File: src/rtl/rv_ctrl_pkg.sv
// Shared definitions for the RV32I control path.
//   - Base opcodes (instruction[6:0]) for every supported instruction class
//   - alu_op_e     : ALUctrl encoding understood by the datapath ALU
//   - wb_sel_e     : register-file write-back source select
//   - state_e      : multi-cycle sequencer states
//   - trap_cause_e : reason the sequencer stopped in TRAP
package rv_ctrl_pkg;

    localparam logic [6:0] OP_R      = 7'b0110011;
    localparam logic [6:0] OP_I      = 7'b0010011;
    localparam logic [6:0] OP_LOAD   = 7'b0000011;
    localparam logic [6:0] OP_STORE  = 7'b0100011;
    localparam logic [6:0] OP_BRANCH = 7'b1100011;
    localparam logic [6:0] OP_JAL    = 7'b1101111;
    localparam logic [6:0] OP_JALR   = 7'b1100111;
    localparam logic [6:0] OP_LUI    = 7'b0110111;
    localparam logic [6:0] OP_AUIPC  = 7'b0010111;

    typedef enum logic [3:0] {
        ALU_ADD    = 4'd0,
        ALU_SUB    = 4'd1,
        ALU_SLL    = 4'd2,
        ALU_SLT    = 4'd3,
        ALU_XOR    = 4'd4,
        ALU_SLTU   = 4'd5,
        ALU_SRL    = 4'd6,
        ALU_SRA    = 4'd7,
        ALU_OR     = 4'd8,
        ALU_AND    = 4'd9,
        ALU_PASS_B = 4'd10
    } alu_op_e;

    typedef enum logic [1:0] {
        WB_PC4 = 2'b00,
        WB_ALU = 2'b01,
        WB_MEM = 2'b10
    } wb_sel_e;

    typedef enum logic [2:0] {
        S_FETCH,
        S_DECODE,
        S_EXEC,
        S_MEM,
        S_WB,
        S_TRAP
    } state_e;

    typedef enum logic [1:0] {
        TRAP_NONE    = 2'b00,
        TRAP_ILLEGAL = 2'b01,
        TRAP_IMEM    = 2'b10,
        TRAP_DMEM    = 2'b11
    } trap_cause_e;

endpackage

File: src/rtl/multicycle_controller_alu_decoder.sv
// alu_decoder: combinational opcode/func3/func7[30] -> ALUctrl decode, shared
// by the single-cycle and multi-cycle controllers.
//   opcode    in  7  instruction[6:0]
//   func3     in  3  instruction[14:12]
//   func7_b30 in  1  instruction[30] (SUB / SRA selector)
//   alu_ctrl  out 4  ALU operation
//   illegal   out 1  unknown opcode or bad use of bit 30
// The remaining func7 bits are checked by the caller.
module alu_decoder
    import rv_ctrl_pkg::*;
(
    input  logic [6:0] opcode,
    input  logic [2:0] func3,
    input  logic       func7_b30,
    output alu_op_e    alu_ctrl,
    output logic       illegal
);

    // NOTE: every output gets a default before the case so no path leaves
    // it unassigned, which would otherwise infer a latch.
    always_comb begin
        alu_ctrl = ALU_ADD;
        illegal  = 1'b0;
        case (opcode)
            OP_R, OP_I: begin
                case (func3)
                    3'b000:  alu_ctrl = (opcode == OP_R && func7_b30) ? ALU_SUB : ALU_ADD;
                    3'b001:  alu_ctrl = ALU_SLL;
                    3'b010:  alu_ctrl = ALU_SLT;
                    3'b011:  alu_ctrl = ALU_SLTU;
                    3'b100:  alu_ctrl = ALU_XOR;
                    3'b101:  alu_ctrl = func7_b30 ? ALU_SRA : ALU_SRL;
                    3'b110:  alu_ctrl = ALU_OR;
                    default: alu_ctrl = ALU_AND;
                endcase
                // Bit 30 is only meaningful for SUB and SRA(I); in OP-IMM it is
                // immediate data except for the shift encodings.
                if (opcode == OP_R && func7_b30 && func3 != 3'b000 && func3 != 3'b101)
                    illegal = 1'b1;
                if (opcode == OP_I && func7_b30 && func3 == 3'b001)
                    illegal = 1'b1;
            end
            OP_LUI:  alu_ctrl = ALU_PASS_B;
            OP_LOAD, OP_STORE, OP_BRANCH, OP_JAL, OP_JALR, OP_AUIPC:
                     alu_ctrl = ALU_ADD;
            default: illegal = 1'b1;   // includes opcode[1:0] != 2'b11
        endcase
    end

endmodule

File: src/rtl/multicycle_controller.sv
// multicycle_controller: FETCH/DECODE/EXEC/MEM/WB sequencer for the multi-cycle
// RV32I core, with req/ack memory handshakes, traps and an instret counter.
//   clk, rst                         clock, synchronous active-high reset
//   instruction, b_taken             IR contents, branch comparator result
//   imem_ack, dmem_ack               memory handshake completions
//   imem_req, ir_wr                  instruction fetch request, IR load
//   dmem_req, mem_wr, load_ctrl      data access request, write, func3
//   ALUctrl, A_sel, B_sel            ALU operation and operand selects
//   wb_sel, reg_wr                   write-back source, register write
//   pc_wr, PC_sel                    PC update enable and source
//   halted, trap_cause               TRAP indication and cause
//   instret                          retired-instruction count
module multicycle_controller
    import rv_ctrl_pkg::*;
#(
    parameter int TIMEOUT   = 16,
    parameter int INSTRET_W = 32
) (
    input  logic                 clk,
    input  logic                 rst,
    input  logic [31:0]          instruction,
    input  logic                 b_taken,
    input  logic                 imem_ack,
    input  logic                 dmem_ack,
    output logic                 imem_req,
    output logic                 ir_wr,
    output logic                 dmem_req,
    output logic                 mem_wr,
    output logic [2:0]           load_ctrl,
    output logic [3:0]           ALUctrl,
    output logic                 A_sel,
    output logic                 B_sel,
    output logic [1:0]           wb_sel,
    output logic                 reg_wr,
    output logic                 pc_wr,
    output logic                 PC_sel,
    output logic                 halted,
    output logic [1:0]           trap_cause,
    output logic [INSTRET_W-1:0] instret
);

    localparam int              WAIT_W     = $clog2(TIMEOUT);
    localparam logic [WAIT_W-1:0] WAIT_LIMIT = WAIT_W'(TIMEOUT - 1);

    state_e                 state, state_nxt;
    trap_cause_e            cause_q, cause_nxt;
    logic [WAIT_W-1:0]      wait_cnt;
    logic [INSTRET_W-1:0]   instret_q;

    logic [6:0] opcode;
    logic [2:0] func3;
    alu_op_e    dec_alu;
    logic       dec_illegal, func7_bad, illegal;
    logic       cls_a_sel, cls_b_sel, is_store;

    assign opcode   = instruction[6:0];
    assign func3    = instruction[14:12];
    assign is_store = (opcode == OP_STORE);

    // Register fields are consumed by the datapath, not by the sequencer.
    logic unused_instr_bits;
    assign unused_instr_bits = ^{instruction[24:15], instruction[11:7]};

    alu_decoder u_alu_decoder (
        .opcode    (opcode),
        .func3     (func3),
        .func7_b30 (instruction[30]),
        .alu_ctrl  (dec_alu),
        .illegal   (dec_illegal)
    );

    // Apart from bit 30, func7 must be zero for R-type and for the shift
    // immediates; other OP-IMM encodings carry immediate bits there.
    always_comb begin
        func7_bad = 1'b0;
        if (opcode == OP_R || (opcode == OP_I && func3 inside {3'b001, 3'b101}))
            func7_bad = |{instruction[31], instruction[29:25]};
    end

    assign illegal   = dec_illegal | func7_bad;
    // Operand A is rs1 except for PC-relative classes; B is rs2 only for R-type.
    assign cls_a_sel = opcode inside {OP_R, OP_I, OP_JALR, OP_LOAD, OP_STORE};
    assign cls_b_sel = (opcode != OP_R);

    logic       imem_req_c, ir_wr_c, dmem_req_c, mem_wr_c, reg_wr_c, pc_wr_c, pc_sel_c;
    logic       a_sel_c, b_sel_c, halted_c;
    logic [2:0] load_ctrl_c;
    alu_op_e    alu_c;
    wb_sel_e    wb_c;

    always_comb begin
        state_nxt   = state;
        cause_nxt   = cause_q;
        imem_req_c  = 1'b0;
        ir_wr_c     = 1'b0;
        dmem_req_c  = 1'b0;
        mem_wr_c    = 1'b0;
        reg_wr_c    = 1'b0;
        pc_wr_c     = 1'b0;
        pc_sel_c    = 1'b0;
        a_sel_c     = 1'b0;
        b_sel_c     = 1'b0;
        halted_c    = 1'b0;
        load_ctrl_c = 3'b000;
        alu_c       = ALU_ADD;
        wb_c        = WB_PC4;

        case (state)
            S_FETCH: begin
                imem_req_c = 1'b1;
                // An ack on the limit cycle still completes the fetch.
                if (imem_ack) begin
                    ir_wr_c   = 1'b1;
                    state_nxt = S_DECODE;
                end else if (wait_cnt == WAIT_LIMIT) begin
                    state_nxt = S_TRAP;
                    cause_nxt = TRAP_IMEM;
                end
            end
            S_DECODE: begin
                if (illegal) begin
                    state_nxt = S_TRAP;
                    cause_nxt = TRAP_ILLEGAL;
                end else begin
                    state_nxt = S_EXEC;
                end
            end
            S_EXEC: begin
                alu_c   = dec_alu;
                a_sel_c = cls_a_sel;
                b_sel_c = cls_b_sel;
                case (opcode)
                    OP_JAL, OP_JALR: begin
                        reg_wr_c  = 1'b1;
                        wb_c      = WB_PC4;
                        pc_wr_c   = 1'b1;
                        pc_sel_c  = 1'b1;
                        state_nxt = S_FETCH;
                    end
                    OP_BRANCH: begin
                        pc_wr_c   = 1'b1;
                        pc_sel_c  = b_taken;
                        state_nxt = S_FETCH;
                    end
                    OP_LOAD, OP_STORE: state_nxt = S_MEM;
                    default: begin   // R, I, LUI, AUIPC
                        reg_wr_c  = 1'b1;
                        wb_c      = WB_ALU;
                        pc_wr_c   = 1'b1;
                        state_nxt = S_FETCH;
                    end
                endcase
            end
            S_MEM: begin
                alu_c       = dec_alu;
                a_sel_c     = cls_a_sel;
                b_sel_c     = cls_b_sel;
                dmem_req_c  = 1'b1;
                mem_wr_c    = is_store;
                load_ctrl_c = func3;
                if (dmem_ack) begin
                    if (is_store) begin
                        pc_wr_c   = 1'b1;
                        state_nxt = S_FETCH;
                    end else begin
                        state_nxt = S_WB;
                    end
                end else if (wait_cnt == WAIT_LIMIT) begin
                    state_nxt = S_TRAP;
                    cause_nxt = TRAP_DMEM;
                end
            end
            S_WB: begin
                alu_c       = dec_alu;
                a_sel_c     = cls_a_sel;
                b_sel_c     = cls_b_sel;
                load_ctrl_c = func3;
                reg_wr_c    = 1'b1;
                wb_c        = WB_MEM;
                pc_wr_c     = 1'b1;
                state_nxt   = S_FETCH;
            end
            S_TRAP:  halted_c  = 1'b1;
            default: state_nxt = S_TRAP;
        endcase
    end

    // NOTE: state registers use non-blocking assignments so every flop
    // samples pre-edge values regardless of statement order.
    always_ff @(posedge clk) begin
        if (rst) begin
            state     <= S_FETCH;
            cause_q   <= TRAP_NONE;
            wait_cnt  <= '0;
            instret_q <= '0;
        end else begin
            state   <= state_nxt;
            cause_q <= cause_nxt;
            // Every entry into FETCH or MEM is a state change, so clearing on
            // any transition restarts the handshake timer.
            if (state_nxt != state)
                wait_cnt <= '0;
            else if (state == S_FETCH || state == S_MEM)
                wait_cnt <= wait_cnt + WAIT_W'(1);
            if (pc_wr_c)
                instret_q <= instret_q + INSTRET_W'(1);
        end
    end

    // Strobes and selects are forced low while reset is asserted, whatever
    // state the register still holds.
    assign imem_req   = imem_req_c & ~rst;
    assign ir_wr      = ir_wr_c    & ~rst;
    assign dmem_req   = dmem_req_c & ~rst;
    assign mem_wr     = mem_wr_c   & ~rst;
    assign reg_wr     = reg_wr_c   & ~rst;
    assign pc_wr      = pc_wr_c    & ~rst;
    assign PC_sel     = pc_sel_c   & ~rst;
    assign A_sel      = a_sel_c    & ~rst;
    assign B_sel      = b_sel_c    & ~rst;
    assign halted     = halted_c   & ~rst;
    assign load_ctrl  = rst ? 3'b000 : load_ctrl_c;
    assign ALUctrl    = rst ? 4'd0   : alu_c;
    assign wb_sel     = rst ? 2'b00  : wb_c;
    assign trap_cause = cause_q;
    assign instret    = instret_q;

endmodule

File: config.mk
export PLATFORM = asap7
export DESIGN_NAME = multicycle_controller
export DESIGN_NICKNAME = d
export VERILOG_FILES = /design/src/rtl/rv_ctrl_pkg.sv /design/src/rtl/multicycle_controller_alu_decoder.sv /design/src/rtl/multicycle_controller.sv
export SDC_FILE = /design/constraint.sdc
export NUM_CORES = 1
export LEC_CHECK = 0
export ABC_AREA = 1
export BUFFER_PORTS_ARGS = -buffer_cell BUFx2_ASAP7_75t_R
export CORE_MARGIN = 1.2
export CORE_UTILIZATION = 55
export CORNER = TC
export CTS_CLUSTER_DIAMETER = 30
export CTS_CLUSTER_SIZE = 24
export DETAILED_ROUTE_END_ITERATION = 8
export PLACE_DENSITY = 0.9
export SLEW_MARGIN = 20
export SYNTH_ARGS = -nofsm -noshare
export SYNTH_HDL_FRONTEND = slang
export SYNTH_SLANG_ARGS = --single-unit
File: constraint.sdc
# times in ps, capacitances in fF
create_clock -name clk -period 334 [get_ports clk]
set_input_delay 66.8 -clock clk [delete_from_list [all_inputs] [get_ports clk]]
set_output_delay 66.8 -clock clk [all_outputs]
set_load 1 [all_outputs]
==> metrics.yaml, run 1 <==
logic_synthesis:
  synth_top_area_cell: "DFFHQNx1"
  synth.cell_area_um2: 48.3
  yosysTopAreaCellShare_pct: 24.8
  syn-num-nets: 464
  synth_cells: 427
  ys_types: 34
  synth_ff_type: "DFFHQNx1"
  yosys-top-cells-area: "DFFHQNx1, NOR2x1, NAND2x1"
  async_reset_ff_share_pct: 0
  avgSynthCellArea_um2: 0.113
  yosysSeqAreaShare_pct: 24.8
  ys_warn_count: 1
  ys_ff_latch: 41
cts:
  clk_pin_slew_worst_paths_ps: 45
  root_buffer: "BUFx2"
  cts.path.max_buffers: 2
  cts_tree: "done"
  htree_num_levels: 2
  cts_hold_buf: 0
  insertion_delay_ps: 57
  cts_made_buffers: 5
  clkSinkCount: 41
floorplanning:
  core_area_um2: 85.3
  io_pins: 90
  fp.dieW_um: 11.8
  dieArea_um2: 138
  num_rows: 34
  initial_core_util_pct: 56.6
  die_h_um: 11.8
sta:
  rsz0062_at_grt: "yes"
  fin_ws_ps: -34.0
  setup_violations: 10
  finalCritPeriodShare_pct: 110
  min_period_ps: 368
  maxSlewViolCount: 0
  setup_tns_ps: -206
  hold_viol: 0
  skew_ps: 5.95
  tightest_slew_ps: 99.3
  relSlewSlack_pct: 69.0
  fmax_mhz: 2720
placement:
  dp_hpwl_um: 815
  dp.cells: 579
  place_congestion: 0.527
  portBuffers: 74
  place_area_um2: 56.5
global_route:
  grt_start_max_net_pins: 24
  grt_use_total_pct: 9.33
  grt_pass1_vias: 3917
  grt_pass1_wl_mm: 1.73
  overflow: 0
status:
  failed_checks: "setup timing"
  status: "complete, but fails checks"
critical_path:
  endpoint_kind: "primary output"
  slowest_stage: "DFFHQNx2"
  arrival_ps: 301
  worst_path_most_repeated_cell: "BUFx3"
  timing.rr.end: "instret[4]"
  crit_fanout: 5
  crit_path_cell_trace: "BUFx3 > INVx3 > AND3x4 > AND4x2 > NOR2x2 > NOR2x1 > BUFx3"
  cp-start-kind: "register"
  critical-path-max-stage-delay_ps: 84
  rrSetupSlack_ps: -6
  cp.required_ps: 267
  setup.worst_path.class: "reg -> out"
  startpoint: "state[0]"
  cp-endpoint: "pc_wr"
  r2r_start: "state[0]"
  rr_worst_depth: 10
route:
  drtIter0Drc: 46
  viasPerCell: 6.70
  m2Wirelength_um: 351
  m3_length_um: 579
  dr_wl_m4_um: 96
  wl_per_cell_um: 1.75
  firstDrtPassIters: 2
  ant_nets: 0
  drc: 0
  vias: 4067
  wl_mm: 1.07
power_and_ir_drop:
  p_per_area_nw_per_um2: 5510
  finalPower_w: 0.000331
  power.leakage_nw: 57.8
  irDropWorstVdd_mv: 2.07
flow_run:
  drv_cap: 0
finish:
  design_area_um2: 60.2
  syn2layout_area_growth_pct: 24.7
  fin_cells: 607
  diodes: 0
  final_util_pct: 70.6
  nNetsFinal: 575
  drive_gt1_share_pct: 36.2
  fill_cells: 413
worst_hold_path:
  hold_path.class: "reg -> reg"
[repair_timing]
| item | in CTS | in global routing |
|---|---|---|
| endpoints found under the hold margin | 0 | 0 |
| resized for setup | 21 | 17 |
| setup buffers | 15 | 8 |
| endpoints found under the setup margin | 14 | 17 |
| pin swaps | 10 | 13 |
[cells in the final DEF, fill, tap and decap left out, drive strengths merged]
master  netlist  routed
AOI211        1       1
INV          72      73
AOI221        1       1
AND4          7       7
OAI22         1       1
AND2         13      13
XNOR2         3       3
AND3         35      35
OA211         1       1
NOR2         67      67
OAI21        26      26
NAND3        10      10
OR3           8       8
NAND2        55      55
AO21         16      16
NOR3         12      12
BUF           7     118
OR4           5       5
AOI21        28      28
DFFHQN       41      41
OA21         16      16
XOR2          2       2
[per-layer routing]
metal | vias up | global-route usage, % | share of wire, %
M6 | 0 | 0 | 0
M1 | 1606 | - | -
M3 | 247 | 21.2 | 54
M5 | 0 | 2.43 | 3.5
M2 | 2163 | 18.6 | 33
M7 | - | 0 | 0
M4 | 51 | 2.56 | 9.0
[logic make-up after synthesis]
logic type      share of synthesized area [%]
simple gates                             44.6
xor+xnor                                 1.66
compound gates                           20.7
buf+inv                                  8.25
flops                                    24.8
[state kept, by name (all words and copies together) (netlist names)]
name and flops:
trap_cause 2, instret 32, state 3, wait_cnt 4
[area by class of cell]
cell class | count | area, um^2 | area share (%)
clock buffers | 7 | 0.685 | 1.14
clock inverters | 1 | 0.102 | 0.170
inverters | 72 | 3.41 | 5.67
multi-input cells | 307 | 32.8 | 54.4
flip-flops and latches | 41 | 12.0 | 19.9
well taps | 68 | 1.98 | 3.29
repair buffers | 111 | 9.26 | 15.4
[worst max-delay path, delay by kind of cell, from the launching register on]
family	cells	cell delay [ps]
buffers and inverters	3	62
flip-flops	1	84
AND/OR/NAND/NOR	4	95
[through the flow]
stage	worst slack [ps]	hold slack [ps]
4_1_cts	-27.1	55.9
2_1_floorplan	12.5	54.6
6_report	-34.0	56.4
3_5_place_dp	9.14	57.7
5_1_grt	-40.6	59.3
3_3_place_gp	12.5	55.7
[worst min-delay path by stage]
stage                      from     endpoint  depth (start not counted)
global route           imem_ack     state[2]                          4
detailed placement   instret[6]   instret[6]                          1
global placement     instret[6]   instret[6]                          1
finish              instret[12]  instret[12]                          1
floorplan            instret[6]   instret[6]                          1
CTS                  instret[6]   instret[6]                          1
[cells in the mapped netlist, drive strengths merged, types with 2 or more instances]
cell and number:
AND2 13, AND3 35, AND4 7, AO21 16
AOI21 28, BUF 7, DFFHQN 41, INV 72
NAND2 55, NAND3 10, NOR2 67, NOR3 12
OA21 16, OAI21 26, OR3 8, OR4 5
XNOR2 3, XOR2 2
[report_power, final]
group | total [W] | internal (W) | switching (W)
Clock | 0.0000898 | 0.0000352 | 0.0000546
Combinational | 0.0000891 | 0.0000389 | 0.0000501
Sequential | 0.000153 | 0.000149 | 0.00000343
Total | 0.000331 | 0.000223 | 0.000108
Note: power is estimated with default switching activity, not from simulation.
==> run 2: changes to the inputs <==
Settings changed: BUFFER_PORTS_ARGS -buffer_cell BUFx2_ASAP7_75t_R to not set, CORE_UTILIZATION 55 to 64, DONT_BUFFER_PORTS set to 1, SKIP_LAST_GASP set to 1.
==> metrics.yaml, run 2 (synthesis results as in run 1) <==
status:
  status: "complete, but fails checks"
  failed_checks: "setup timing"
finish:
  layout_common_cells: "INVx1, NOR2x1, NAND2x1, DFFHQNx1, AND3x1"
  final_util_pct: 74.4
  multi_input_area_um2: 32.8
  nNetsFinal: 497
  syn2layout_area_growth_pct: 11.4
  diodes: 0
  largest_reg_flops: 32
  ff_latch_area_um2: 12.0
  fill_cells: 372
  mostFrequentLayoutCell: "INVx1"
  drive_gt1_share_pct: 25.2
global_route:
  grt_pass1_vias: 3458
  overflow: 0
  grt_start_max_net_pins: 17
  grt_pass1_wl_mm: 1.58
  grt_use_total_pct: 9.83
critical_path:
  crit_path_cell_trace: "BUFx3 > INVx5 > BUFx3 > AND3x4 > AND4x2 > NOR2x2 > NOR2x1"
  critical-path-max-stage-delay_ps: 69
  cp.required_ps: 267
  setup.worst_path.class: "reg -> out"
  worst_path_most_repeated_cell: "BUFx3"
  cp-start-kind: "register"
  arrival_ps: 282
  slowest_stage: "DFFHQNx1"
  crit_fanout: 4
  crit_buf_inv: 3
  path_delay_family: "simple AND/OR/NAND/NOR gates"
  endpoint_kind: "primary output"
sta:
  skew_ps: 5.51
  fin_ws_ps: -14.8
  holdWs_ps: 3.65
  fmax_mhz: 2870
  setup_violations: 6
  hold_viol: 0
  min_period_ps: 349
  maxSlewViolCount: 0
  rsz0062_at_grt: "yes"
  relSlewSlack_pct: 76.6
  tightest_slew_ps: 74.9
  finalCritPeriodShare_pct: 104
cts:
  cts_tree: "done"
  clkSinkCount: 41
  clk_pin_slew_worst_paths_ps: 39
  root_buffer: "BUFx2"
  cts.path.max_buffers: 2
  htree_num_levels: 2
  insertion_delay_ps: 56
  cts_made_buffers: 5
route:
  m3_length_um: 511
  firstDrtPassIters: 3
  wl_um: 987
  m2Wirelength_um: 304
  drtIter0Drc: 54
  dr_wl_m4_um: 117
  wl_per_cell_um: 1.89
  viasPerCell: 6.95
  drc: 0
  vias: 3637
  ant_nets: 0
floorplanning:
  die_h_um: 11.1
  io_pins: 90
  initial_core_util_pct: 66.7
  num_rows: 31
  dieArea_um2: 123
  fp.dieW_um: 11.1
  core_area_um2: 72.3
flow_run:
  drv_cap: 0
power_and_ir_drop:
  power_frac_comb_pct: 23.5
  power.leakage_nw: 46.8
  irDropWorstVdd_mv: 1.96
  swShare_pct: 31.3
  power_frac_seq_pct: 48.7
  p_per_area_nw_per_um2: 5800
  switching_power_w: 0.0000977
  pwr-share-clk_pct: 27.8
  internal_power_w: 0.000214
placement:
  place_congestion: 0.532
  portBuffers: 0
  dp_hpwl_um: 753
worst_hold_path:
  hold_path.class: "in -> reg"
==> run 2: timing repair <==
item                                    in CTS  in global routing
gates resized for setup                     10                  2
pin swaps                                   12                  9
endpoints found under the hold margin       10                  1
endpoints found under the setup margin       7                  9
setup buffers                               13                 11
hold buffers                                 2                  1
gates cloned                                 0                  0
==> run 2: through the flow <==
stage / power, W / instances / area, um^2 / setup slack, ps / setup TNS, ps
4_1_cts: 0.000306 / 512 / 52.6 / -24.5 / -111
3_5_place_dp: 0.000217 / 490 / 50.1 / 18.2 / 0
5_1_grt: 0.000320 / 523 / 53.8 / -26.0 / -143
6_report: 0.000312 / 523 / 53.8 / -14.8 / -76.6
2_1_floorplan: 0.000214 / 427 / 48.3 / 12.5 / 0
3_3_place_gp: 0.000217 / 490 / 50.1 / 22.1 / 0
==> run 2: final timing paths <==
check | from | to | slack [ps] | cells after the start
hold / removal | rst | instret[23] | 4 | 1
hold reg to reg | instret[6] | instret[6] | 54 | 1
setup reg to reg | state[0] | wait_cnt[3] | 10 | 8
setup / recovery | state[1] | pc_wr | -15 | 7
==> run 2: power by group through the flow <==
| stage | combinational [W] | clock, W | sequential (W) |
|---|---|---|---|
| 2_1_floorplan | 0.0000544 | 0 | 0.000159 |
| 3_3_place_gp | 0.0000574 | 0 | 0.000159 |
| 3_5_place_dp | 0.0000583 | 0 | 0.000159 |
| 4_1_cts | 0.0000671 | 0.0000871 | 0.000152 |
| 5_1_grt | 0.0000764 | 0.0000911 | 0.000152 |
| 6_report | 0.0000733 | 0.0000868 | 0.000152 |
==> run 2: final cells by class <==
| type | count | share of cell area (%) |
|---|---|---|
| multi-input combinational | 307 | 61.0 |
| sequential | 41 | 22.2 |
| inverter | 72 | 6.37 |
| timing repair buffer | 33 | 5.61 |
| tap | 62 | 3.36 |
| clock buffer | 7 | 1.27 |
| clock inverter | 1 | 0.190 |
==> run 2: metal layers <==
| layer | share of wire (%) | GRT usage (%) |
|---|---|---|
| M6 | 0 | 0 |
| M4 | 12 | 3.07 |
| M5 | 5.4 | 3.21 |
| M3 | 52 | 21.3 |
| M7 | 0 | 0 |
| M2 | 31 | 19.9 |
==> run 3: changes to the inputs <==
Settings changed: CORE_ASPECT_RATIO set to 1.2.
==> metrics.yaml, run 3 (synthesis results as in run 1) <==
power_and_ir_drop:
  finalPower_w: 0.000300
  swShare_pct: 31.5
  internal_power_w: 0.000205
  power_frac_seq_pct: 50.7
  pwr-share-clk_pct: 24.5
  irDropWorstVdd_mv: 2.27
  power_frac_comb_pct: 24.8
  switching_power_w: 0.0000946
  p_per_area_nw_per_um2: 5600
  power.leakage_nw: 45.8
global_route:
  m3_usage_pct: 23.4
  grt_use_total_pct: 9.89
  grtUsagem4_pct: 4.61
  grt_pass1_wl_mm: 1.60
  grt_pass1_vias: 3488
  grt_start_max_net_pins: 20
  overflow: 0
  use_m2_pct: 17.6
  busiest_layer: "M3"
cts:
  insertion_delay_ps: 55
  clkSinkCount: 41
  htree_num_levels: 2
  cts_tree: "done"
  clk_pin_slew_worst_paths_ps: 40
  cts.path.max_buffers: 2
  root_buffer: "BUFx2"
  cts_made_buffers: 5
route:
  viasPerCell: 6.73
  ant_nets: 0
  wl_per_cell_um: 1.88
  wl_um: 996
  firstDrtPassIters: 4
  drc: 0
  vias: 3574
  drtIter0Drc: 50
floorplanning:
  fp.dieW_um: 10.3
  initial_core_util_pct: 66.7
  core_area_um2: 72.4
  io_pins: 90
  dieArea_um2: 123
  die_h_um: 11.9
  num_rows: 34
placement:
  dp_hpwl_um: 763
  place_congestion: 0.563
  dp.cells: 498
  dp_slack_ps: 14.3
  portBuffers: 0
status:
  failed_checks: "setup timing"
  status: "complete, but fails checks"
sta:
  holdWs_ps: 4.33
  tightest_slew_ps: 78.2
  min_period_ps: 346
  setup_violations: 6
  rsz0062_at_grt: "yes"
  fmax_mhz: 2890
  relSlewSlack_pct: 75.6
  hold_viol: 0
  maxSlewViolCount: 0
  finalCritPeriodShare_pct: 104
  fin_ws_ps: -12.3
  skew_ps: 6.40
finish:
  diodes: 0
  drive_gt1_share_pct: 25.3
  syn2layout_area_growth_pct: 11.0
  largest_reg_flops: 32
  fill_cells: 360
  final_util_pct: 74.0
  fin_cells: 531
  nNetsFinal: 499
  layout_common_cells: "INVx1, NOR2x1, NAND2x1, DFFHQNx1, BUFx3"
  mostFrequentLayoutCell: "INVx1"
critical_path:
  endpoint_kind: "primary output"
  setup.worst_path.class: "reg -> out"
  r2r_start: "state[1]"
  startpoint: "state[0]"
  arrival_ps: 279
  cp-start-kind: "register"
  cp.required_ps: 267
  crit_fanout: 4
worst_hold_path:
  worstHoldStart: "rst"
  hold_path.class: "in -> reg"
flow_run:
  drv_cap: 0
[run 3: worst paths after layout]
path	to	slack [ps]	depth (start not counted)
max	ALUctrl[3]	-12	5
min	instret[19]	4	1
max reg2reg	instret[13]	13	9
min reg2reg	instret[6]	54	1
[run 3: worst max-delay path, cell delays in order (launching register included)]
cell and delay [ps]:
DFFHQNx1 75, BUFx3 28, AND3x2 35, OAI21x1 19
OR4x1 52, OAI21x1 14
[run 3: per-layer routing]
| layer | up-vias | wire length (um) |
|---|---|---|
| M4 | 42 | 126 |
| M5 | 0 | 32 |
| M1 | 1454 | - |
| M2 | 1859 | 300 |
| M7 | - | 0 |
| M6 | 0 | 0 |
| M3 | 219 | 536 |
[run 3: power by group through the flow]
stage / Combinational, W / Sequential, W / Clock (W)
finish: 0.0000743 / 0.000152 / 0.0000737
floorplan: 0.0000544 / 0.000159 / 0
global placement: 0.0000603 / 0.000159 / 0
detailed placement: 0.0000610 / 0.000159 / 0
global route: 0.0000777 / 0.000152 / 0.0000776
CTS: 0.0000689 / 0.000152 / 0.0000738
[run 3: metrics by stage]
step / TNS (ps) / cell area [um^2]
floorplan: 0 / 48.3
global placement: 0 / 50.5
detailed placement: 0 / 50.5
CTS: -62.9 / 52.7
global route: -118 / 53.6
finish: -53.7 / 53.6
[run 3: layout make-up]
class,instances,area [um^2],area share (%)
clock buffers,7,0.554,1.03
multi-input cells,307,32.6,60.9
repair buffers,35,3.00,5.61
flip-flops and latches,41,12.0,22.3
clock inverters,1,0.0729,0.136
well taps,68,1.98,3.70
inverters,72,3.38,6.31
[run 3: timing repair]
item	in CTS	in global routing
setup buffers	16	5
resized for setup	4	3
hold buffers	1	3
endpoints found under the setup margin	7	9
cloned	0	0
pin swaps	9	7
hold endpoints to repair	4	1
